[src/rtl/nids_csr_queue_bridge_if.sv]
`default_nettype none
// ============================================================================
// Module   : nids_csr_queue_bridge_if
// Purpose  : Avalon-MM slave bus bundle for the NIDS CSR/queue bridge.
//            Fixed 10-bit byte address and 32-bit data.
// Revision : 1.0 - initial release
// ============================================================================
interface nids_csr_queue_bridge_if;
  logic [9:0]  avs_address;
  logic        avs_write;
  logic        avs_read;
  logic [31:0] avs_writedata;
  logic [31:0] avs_readdata;
  logic        avs_waitrequest;

  modport master (
    output avs_address, avs_write, avs_read, avs_writedata,
    input  avs_readdata, avs_waitrequest
  );

  modport slave (
    input  avs_address, avs_write, avs_read, avs_writedata,
    output avs_readdata, avs_waitrequest
  );
endinterface
`default_nettype wire

[src/rtl/nids_csr_queue_bridge.sv]
`default_nettype none
// ============================================================================
// Module   : nids_csr_queue_bridge
// Purpose  : CSR front end for a NIDS scoring pipeline. Software loads the
//            feature words, triggers a packet, and collects results from a
//            small FIFO. Optional interrupt is enabled by defining the macro
//            NIDS_BRIDGE_IRQ_EN.
// Revision : 1.0 - initial release
// ============================================================================
module nids_csr_queue_bridge #(
  parameter int NUM_FEATURES = 28,
  parameter int DATA_W       = 32,
  parameter int RES_DEPTH    = 4
) (
  input  logic                           clk,
  input  logic                           reset_n,
  nids_csr_queue_bridge_if.slave         avs,
  output logic [NUM_FEATURES*DATA_W-1:0] pkt_features,
  output logic                           pkt_valid,
  input  logic                           attack_detected,
  input  logic [DATA_W-1:0]              major_score,
  input  logic [DATA_W-1:0]              minor_score,
  input  logic                           valid_out,
  output logic                           irq
);

  localparam int PTR_W = $clog2(RES_DEPTH);
  localparam int CNT_W = PTR_W + 1;

  localparam logic [1:0] c_st_idle  = 2'd0;
  localparam logic [1:0] c_st_issue = 2'd1;
  localparam logic [1:0] c_st_wait  = 2'd2;

  localparam logic [9:0] c_addr_control = 10'h200;
  localparam logic [9:0] c_addr_status  = 10'h204;
  localparam logic [9:0] c_addr_attack  = 10'h208;
  localparam logic [9:0] c_addr_major   = 10'h20C;
  localparam logic [9:0] c_addr_minor   = 10'h210;
  localparam logic [9:0] c_addr_timeout = 10'h214;
  localparam logic [9:0] c_addr_irq_en  = 10'h218;

  logic [1:0]                     r_state;
  logic [NUM_FEATURES*DATA_W-1:0] r_features;
  logic [NUM_FEATURES*DATA_W-1:0] r_pkt_features;
  logic [15:0]                    r_timeout;
  logic [15:0]                    r_wait_cnt;
  logic                           r_overflow;
  logic                           r_timeout_flag;
  logic                           r_trig_dropped;
  logic [31:0]                    r_readdata;

  logic                           r_mem_attack [RES_DEPTH];
  logic [DATA_W-1:0]              r_mem_major  [RES_DEPTH];
  logic [DATA_W-1:0]              r_mem_minor  [RES_DEPTH];
  logic [PTR_W-1:0]               r_wr_ptr;
  logic [PTR_W-1:0]               r_rd_ptr;
  logic [CNT_W-1:0]               r_count;

  logic        w_aligned;
  logic        w_feat_sel;
  logic [6:0]  w_feat_idx;
  logic        w_wr_feat;
  logic        w_wr_ctrl;
  logic        w_trigger;
  logic        w_clear;
  logic        w_flush;
  logic        w_busy;
  logic        w_q_empty;
  logic        w_q_full;
  logic        w_push;
  logic        w_pop;
  logic        w_do_push;
  logic        w_overflow_evt;
  logic        w_timeout_hit;
  logic [31:0] w_rdata;

  // Address decode: low two byte-address bits must be zero for any hit.
  assign w_aligned  = (avs.avs_address[1:0] == 2'b00);
  assign w_feat_sel = ~avs.avs_address[9] & w_aligned;
  assign w_feat_idx = avs.avs_address[8:2];
  assign w_wr_feat  = avs.avs_write & w_feat_sel;
  assign w_wr_ctrl  = avs.avs_write & (avs.avs_address == c_addr_control);
  assign w_trigger  = w_wr_ctrl & avs.avs_writedata[0];
  assign w_clear    = w_wr_ctrl & avs.avs_writedata[1];
  assign w_flush    = w_wr_ctrl & avs.avs_writedata[2];

  assign w_busy    = (r_state != c_st_idle);
  assign w_q_empty = (r_count == '0);
  assign w_q_full  = (r_count == CNT_W'(RES_DEPTH));

  // A RES_MINOR read consumes the head entry.
  assign w_pop  = avs.avs_read & (avs.avs_address == c_addr_minor) & ~w_q_empty;
  assign w_push = (r_state == c_st_wait) & valid_out;
  assign w_do_push      = w_push & (~w_q_full | w_pop);
  assign w_overflow_evt = w_push & w_q_full & ~w_pop & ~w_flush;

  assign w_timeout_hit = (r_state == c_st_wait) & ~valid_out & (r_timeout != 16'd0) &
                         ((r_wait_cnt + 16'd1) == r_timeout);

  assign pkt_features        = r_pkt_features;
  assign pkt_valid           = (r_state == c_st_issue);
  assign avs.avs_waitrequest = 1'b0;
  assign avs.avs_readdata    = r_readdata;

  // Software-writable configuration: feature words and timeout limit.
  always_ff @(posedge clk or negedge reset_n) begin
    if (!reset_n) begin
      r_features <= '0;
      r_timeout  <= 16'd0;
    end else begin
      for (int i = 0; i < NUM_FEATURES; i++) begin
        if (w_wr_feat && (32'(w_feat_idx) == i))
          r_features[i*DATA_W +: DATA_W] <= DATA_W'(avs.avs_writedata);
      end
      if (avs.avs_write && (avs.avs_address == c_addr_timeout))
        r_timeout <= avs.avs_writedata[15:0];
    end
  end

  // Packet FSM: snapshot features on trigger, pulse for one cycle, then wait.
  always_ff @(posedge clk or negedge reset_n) begin
    if (!reset_n) begin
      r_state        <= c_st_idle;
      r_pkt_features <= '0;
      r_wait_cnt     <= 16'd0;
    end else begin
      case (r_state)
        c_st_idle: begin
          if (w_trigger) begin
            r_state        <= c_st_issue;
            r_pkt_features <= r_features;
          end
        end
        c_st_issue: begin
          r_state    <= c_st_wait;
          r_wait_cnt <= 16'd0;
        end
        c_st_wait: begin
          if (valid_out || w_timeout_hit)
            r_state <= c_st_idle;
          else
            r_wait_cnt <= r_wait_cnt + 16'd1;
        end
        default: r_state <= c_st_idle;
      endcase
    end
  end

  // Sticky status bits; a new event in the same cycle as a clear wins.
  always_ff @(posedge clk or negedge reset_n) begin
    if (!reset_n) begin
      r_overflow     <= 1'b0;
      r_timeout_flag <= 1'b0;
      r_trig_dropped <= 1'b0;
    end else begin
      if (w_clear) begin
        r_overflow     <= 1'b0;
        r_timeout_flag <= 1'b0;
        r_trig_dropped <= 1'b0;
      end
      if (w_overflow_evt)
        r_overflow <= 1'b1;
      if (w_timeout_hit)
        r_timeout_flag <= 1'b1;
      if (w_trigger && w_busy)
        r_trig_dropped <= 1'b1;
    end
  end

  // Result FIFO; flush overrides any push or pop in the same cycle.
  always_ff @(posedge clk or negedge reset_n) begin
    if (!reset_n) begin
      for (int i = 0; i < RES_DEPTH; i++) begin
        r_mem_attack[i] <= 1'b0;
        r_mem_major[i]  <= '0;
        r_mem_minor[i]  <= '0;
      end
      r_wr_ptr <= '0;
      r_rd_ptr <= '0;
      r_count  <= '0;
    end else if (w_flush) begin
      r_wr_ptr <= '0;
      r_rd_ptr <= '0;
      r_count  <= '0;
    end else begin
      if (w_do_push) begin
        r_mem_attack[r_wr_ptr] <= attack_detected;
        r_mem_major[r_wr_ptr]  <= major_score;
        r_mem_minor[r_wr_ptr]  <= minor_score;
        r_wr_ptr               <= r_wr_ptr + 1'b1;
      end
      if (w_pop)
        r_rd_ptr <= r_rd_ptr + 1'b1;
      case ({w_do_push, w_pop})
        2'b10:   r_count <= r_count + 1'b1;
        2'b01:   r_count <= r_count - 1'b1;
        default: r_count <= r_count;
      endcase
    end
  end

`ifdef NIDS_BRIDGE_IRQ_EN
  logic r_irq_en;

  // Interrupt enable register.
  always_ff @(posedge clk or negedge reset_n) begin
    if (!reset_n)
      r_irq_en <= 1'b0;
    else if (avs.avs_write && (avs.avs_address == c_addr_irq_en))
      r_irq_en <= avs.avs_writedata[0];
  end

  assign irq = r_irq_en & (~w_q_empty | r_timeout_flag | r_overflow);
`else
  assign irq = 1'b0;
`endif

  // Read-data mux; queue head reads return zero when the queue is empty.
  always_comb begin
    w_rdata = 32'd0;
    if (w_feat_sel) begin
      for (int i = 0; i < NUM_FEATURES; i++) begin
        if (32'(w_feat_idx) == i)
          w_rdata = 32'(r_features[i*DATA_W +: DATA_W]);
      end
    end else begin
      case (avs.avs_address)
        c_addr_status: begin
          w_rdata[12:8] = 5'(r_count);
          w_rdata[5:0]  = {r_trig_dropped, r_timeout_flag, r_overflow,
                           w_q_full, w_q_empty, w_busy};
        end
        c_addr_attack:  w_rdata[0] = ~w_q_empty & r_mem_attack[r_rd_ptr];
        c_addr_major:   w_rdata = w_q_empty ? 32'd0 : 32'(r_mem_major[r_rd_ptr]);
        c_addr_minor:   w_rdata = w_q_empty ? 32'd0 : 32'(r_mem_minor[r_rd_ptr]);
        c_addr_timeout: w_rdata[15:0] = r_timeout;
`ifdef NIDS_BRIDGE_IRQ_EN
        c_addr_irq_en:  w_rdata[0] = r_irq_en;
`endif
        default:        w_rdata = 32'd0;
      endcase
    end
  end

  // Read data is registered on a read strobe and held otherwise.
  always_ff @(posedge clk or negedge reset_n) begin
    if (!reset_n)
      r_readdata <= 32'd0;
    else if (avs.avs_read)
      r_readdata <= w_rdata;
  end

endmodule
`default_nettype wire

[src/flat_wrapper.sv]
// flat-port wrapper written by rule: the top's interface ports become plain ports
module nids_csr_queue_bridge_flat 
#(
  parameter int NUM_FEATURES = 28,
  parameter int DATA_W       = 32,
  parameter int RES_DEPTH    = 4
)
  (clk, reset_n, pkt_features, pkt_valid, attack_detected, major_score, minor_score, valid_out, irq, avs_avs_address, avs_avs_write, avs_avs_read, avs_avs_writedata, avs_avs_readdata, avs_avs_waitrequest);
  nids_csr_queue_bridge_if avs_i ();
  input  logic clk;
  input  logic reset_n;
  output logic [NUM_FEATURES*DATA_W-1:0] pkt_features;
  output logic pkt_valid;
  input  logic attack_detected;
  input  logic [DATA_W-1:0] major_score;
  input  logic [DATA_W-1:0] minor_score;
  input  logic valid_out;
  output logic irq;
  input wire logic [$bits(avs_i.avs_address)-1:0] avs_avs_address;
  input wire logic [$bits(avs_i.avs_write)-1:0] avs_avs_write;
  input wire logic [$bits(avs_i.avs_read)-1:0] avs_avs_read;
  input wire logic [$bits(avs_i.avs_writedata)-1:0] avs_avs_writedata;
  output wire logic [$bits(avs_i.avs_readdata)-1:0] avs_avs_readdata;
  output wire logic [$bits(avs_i.avs_waitrequest)-1:0] avs_avs_waitrequest;
  assign avs_i.avs_address = avs_avs_address;
  assign avs_i.avs_write = avs_avs_write;
  assign avs_i.avs_read = avs_avs_read;
  assign avs_i.avs_writedata = avs_avs_writedata;
  assign avs_avs_readdata = avs_i.avs_readdata;
  assign avs_avs_waitrequest = avs_i.avs_waitrequest;
  nids_csr_queue_bridge #(.NUM_FEATURES(NUM_FEATURES), .DATA_W(DATA_W), .RES_DEPTH(RES_DEPTH)) u_core (.clk(clk), .reset_n(reset_n), .avs(avs_i), .pkt_features(pkt_features), .pkt_valid(pkt_valid), .attack_detected(attack_detected), .major_score(major_score), .minor_score(minor_score), .valid_out(valid_out), .irq(irq));
endmodule
[config.mk]
export PLATFORM = ihp-sg13g2
export DESIGN_NAME = nids_csr_queue_bridge_flat
export DESIGN_NICKNAME = d
export VERILOG_FILES = /design/src/rtl/nids_csr_queue_bridge_if.sv /design/src/rtl/nids_csr_queue_bridge.sv /design/src/flat_wrapper.sv
export SDC_FILE = /design/constraint.sdc
export NUM_CORES = 2
export LEC_CHECK = 0
export BUFFER_PORTS_ARGS = -buffer_cell sg13g2_buf_2
export CORE_MARGIN = 25
export CORE_UTILIZATION = 30
export DETAILED_ROUTE_END_ITERATION = 7
export GPL_TIMING_DRIVEN = 0
export SYNTH_ARGS = -nofsm -noshare
export SYNTH_HDL_FRONTEND = slang
export SYNTH_SLANG_ARGS = --single-unit
[constraint.sdc]
create_clock -name clk -period 3.4 [get_ports clk]
set_input_delay 0.17 -clock clk [delete_from_list [all_inputs] [get_ports clk]]
set_output_delay 0.17 -clock clk [all_outputs]
set_load 0.01 [all_outputs]
==> impl_metrics.yaml <==
synth:
  ys_ff_latch: 2128
  yosysWarningCount: 1
  avgSynthCellArea_um2: 26.4
  ys_seq_area_share_pct: 63.8
  netlist_instances: 6187
  syn_area_mm2: 0.164
  yosysUniqueCellTypes: 36
power:
  power.leakage_nw: 23000
  finalPower_mw: 61.4
  vdd_drop_max_uv: 13800
  switching_share_pct: 16.0
  p_switching_mw: 9.81
  pwr-share-clk_pct: 41.2
  power.internal_mw: 51.6
  power_frac_comb_pct: 2.6
  power_density_mw_per_mm2: 310
  seqPwrFrac_pct: 56.2
sta:
  finalCritPeriodShare_pct: 107
  finalHoldViolCount: 0
  drv_fanout: 4
  fin_crit_ns: 3.64
  drv_slew: 0
  rsz0062_at_grt: "false"
  setup_viol_count_final: 32
  maxSlewHeadroom_pct: 68.9
  fin_tns_setup_ns: -3.23
  worst_slew_pin_slew_ns: 0.780
  layout_setup_ws_ns: -0.236
  clock_skew_ns: 0.0297
  clock.fmax_ghz: 0.275
floorplanning:
  tapCellCount: 0
  dieArea_mm2: 0.621
  start_util_pct: 30.2
  coreArea_mm2: 0.541
  rows: 194
  ioPinCount: 1043
  die_y_um: 788
  die_w_um: 788
global_route:
  grt_pass1_vias: 66300
  grt_max_degree: 11
  overflow: 0
  grt_pass1_wl_mm: 872
  antenna_found_initial: 29
  grt_usage_pct: 14.0
cts:
  tritoncts: "built"
  clk_latency_ns: 0.46
  clk_pin_slew_worst_paths_ns: 0.02
  cts-root-buf: "buf_16"
  htree_num_levels: 6
  clockBufferDepth: 4
  cts_sinks: 2128
  cts_buffers: 339
setup_path:
  crit_required_ns: 3.72
  start_kind: "input pin"
  crit_path_top_delay_cell: "nor3_1"
  slowest_delay_ns: 0.53
  path_cells: "buf_4 -> buf_4 -> buf_1 -> buf_2 -> buf_2 -> inv_2 -> buf_1 -> and4_1 -> a221oi_1 -> o21ai_1 -> nor3_1 -> and3_1 -> o21ai_1 -> mux2_1"
  crit_buf_inv: 7
  crit_type: "in -> reg"
  critPathArrivalTime_ns: 3.95
  critPathTopFamily: "buffers and inverters"
  critPathMaxFanout: 8
  worst_setup_path_end_kind: "flip-flop"
finish:
  area_delta_synth_final_pct: 21.2
  final_cells: 8526
  post-route-util_pct: 36.6
  fillers: 31900
  register_area_mm2: 0.104
  layout_common_cells: "dfrbpq_1 (2,128), mux2_1 (2,089), buf_2 (1,256)"
  mostFrequentLayoutCell: "dfrbpq_1"
  drive_above_1_share_pct: 21.5
  nets: 8564
  multi_input_area_mm2: 0.0530
run:
  maxCapViolCount: 0
status:
  violations: "fanout limit, setup timing"
  outcome: "finished with violations"
placement:
  place_congestion: 0.574
  dp_cells: 8019
  hpwl_mm: 599
  io_buffer_count: 1000
worst_hold_path:
  hold_class: "in -> reg"
detailed_routing:
  antenna_left: 0
  via_count: 68600
  drc_errors: 0
  drt-vias-per-instance: 8.04
  wl_mm: 708
  drtPass1Iterations: 6
  wl_per_cell_um: 83.0
  drt_iter0_drc: 7815
-- cell usage after synthesis, drive strengths merged --
master / n / area [µm²]
nand2b: 18 / 163
a21oi: 65 / 595
a22oi: 383 / 4160
dfrbpq: 2128 / 104000
and3: 5 / 63.5
nor2: 96 / 704
xnor2: 12 / 174
mux2: 2089 / 37900
nand4: 65 / 708
and4: 12 / 174
a221oi: 36 / 523
inv: 47 / 256
mux4: 72 / 2740
nand3: 71 / 644
or2: 9 / 81.6
or4: 5 / 72.6
buf: 614 / 6130
nand3b: 10 / 127
and2: 32 / 290
xor2: 10 / 145
nor4: 35 / 403
nand2: 157 / 1150
nor3: 61 / 590
a21o: 20 / 254
o21ai: 95 / 862
nor2b: 36 / 327
tielo: 1 / 7.26
or3: 3 / 38.1
-- sequential cells by signal, summed over array words and instances, names as in the netlist --
name	cells
u_core.r_overflow	1
u_core.r_timeout_flag	1
u_core.r_timeout	16
u_core.r_wr_ptr	2
u_core.r_mem_attack	4
u_core.r_features	896
u_core.r_rd_ptr	2
u_core.avs.avs_readdata	32
u_core.r_mem_major	128
u_core.r_wait_cnt	16
u_core.r_trig_dropped	1
u_core.pkt_features	896
u_core.r_state	2
u_core.r_count	3
u_core.r_mem_minor	128
-- final timing paths --
| check | startpoint | endpoint | slack (ns) | depth (start not counted) |
|---|---|---|---|---|
| setup / recovery | avs_avs_address[2] | u_core.avs.avs_readdata[16] | -0.24 | 14 |
| hold / removal | avs_avs_writedata[7] | u_core.r_features[551] | 0.16 | 3 |
| setup reg to reg | u_core.r_count[2] | u_core.r_mem_minor[58] | 0.36 | 16 |
| hold reg to reg | u_core.avs.avs_readdata[25] | u_core.avs.avs_readdata[25] | 0.30 | 2 |
| max in group asynchronous | reset_n | u_core.pkt_features[765] | 1.23 | 8 |
| min in group asynchronous | reset_n | u_core.avs.avs_readdata[4] | 0.28 | 2 |
-- stage by stage --
| stage | worst slack [ns] | cell area, µm² | hold WS, ns |
|---|---|---|---|
| floorplan | 1.73 | 164000 | 0.267 |
| global placement | -25.59 | 173000 | 0.284 |
| detailed placement | -1.36 | 179000 | 0.287 |
| CTS | 0.0128 | 198000 | 0.0217 |
| global route | 0.0394 | 198000 | 0.0265 |
| finish | -0.236 | 198000 | 0.164 |
-- kinds of logic after synthesis --
| logic type | synth area share [%] |
|---|---|
| muxes | 24.9 |
| DFF | 63.8 |
| buffers and inverters | 3.90 |
| and+or+nand+nor | 3.38 |
| AOI/OAI and AO/OA | 3.91 |
| xor gates and xnor gates | 0.195 |
| other | 0.00444 |
-- power groups by stage --
stage / logic (mW) / registers (mW) / clock network (mW)
6_report: 1.59 / 34.5 / 25.3
3_3_place_gp: 1.17 / 37.7 / 0
4_1_cts: 1.54 / 34.5 / 24.9
5_1_grt: 1.65 / 34.5 / 25.8
3_5_place_dp: 1.47 / 34.8 / 0
2_1_floorplan: 0.444 / 34.7 / 0
-- metal layers --
| layer | GRT usage (%) | wire [µm] |
|---|---|---|
| Metal2 | 29.6 | 306000 |
| Metal3 | 23.7 | 329000 |
| Metal4 | 2.87 | 63700 |
| Metal5 | 0.439 | 9040 |
-- cell type report --
| cell class | instances | share of cell area, % |
|---|---|---|
| flip-flops and latches | 2128 | 52.6 |
| multi-input cells | 3397 | 26.7 |
| clock buffers | 393 | 8.99 |
| repair buffers | 1923 | 8.39 |
| plain buffers | 614 | 3.09 |
| inverters | 47 | 0.130 |
| diodes | 22 | 0.0604 |
| tie cells | 2 | 0.00732 |
-- worst register-to-register path: stages (launching register included) --
cell	delay, ns
dfrbpq_1	0.17
buf_2	0.09
nor3_1	0.39
nor3_1	0.20
nand3_1	0.10
buf_4	0.11
buf_1	0.20
a21oi_2	0.10
buf_4	0.11
inv_1	0.04
nor3_2	0.05
nand2_2	0.06
buf_8	0.08
buf_1	0.40
buf_8	0.20
buf_1	0.34
mux2_1	0.26
-- what timing repair did --
| action | 4_1_cts | 5_1_grt |
|---|---|---|
| resized for setup | 26 | 11 |
| hold endpoints to repair | 298 | 0 |
| hold buffers | 85 | 0 |
| pin swaps | 5 | 9 |
| setup buffers | 4 | 2 |
| endpoints found under the setup margin | 63 | 20 |
Power figures use the tool's default switching activity.
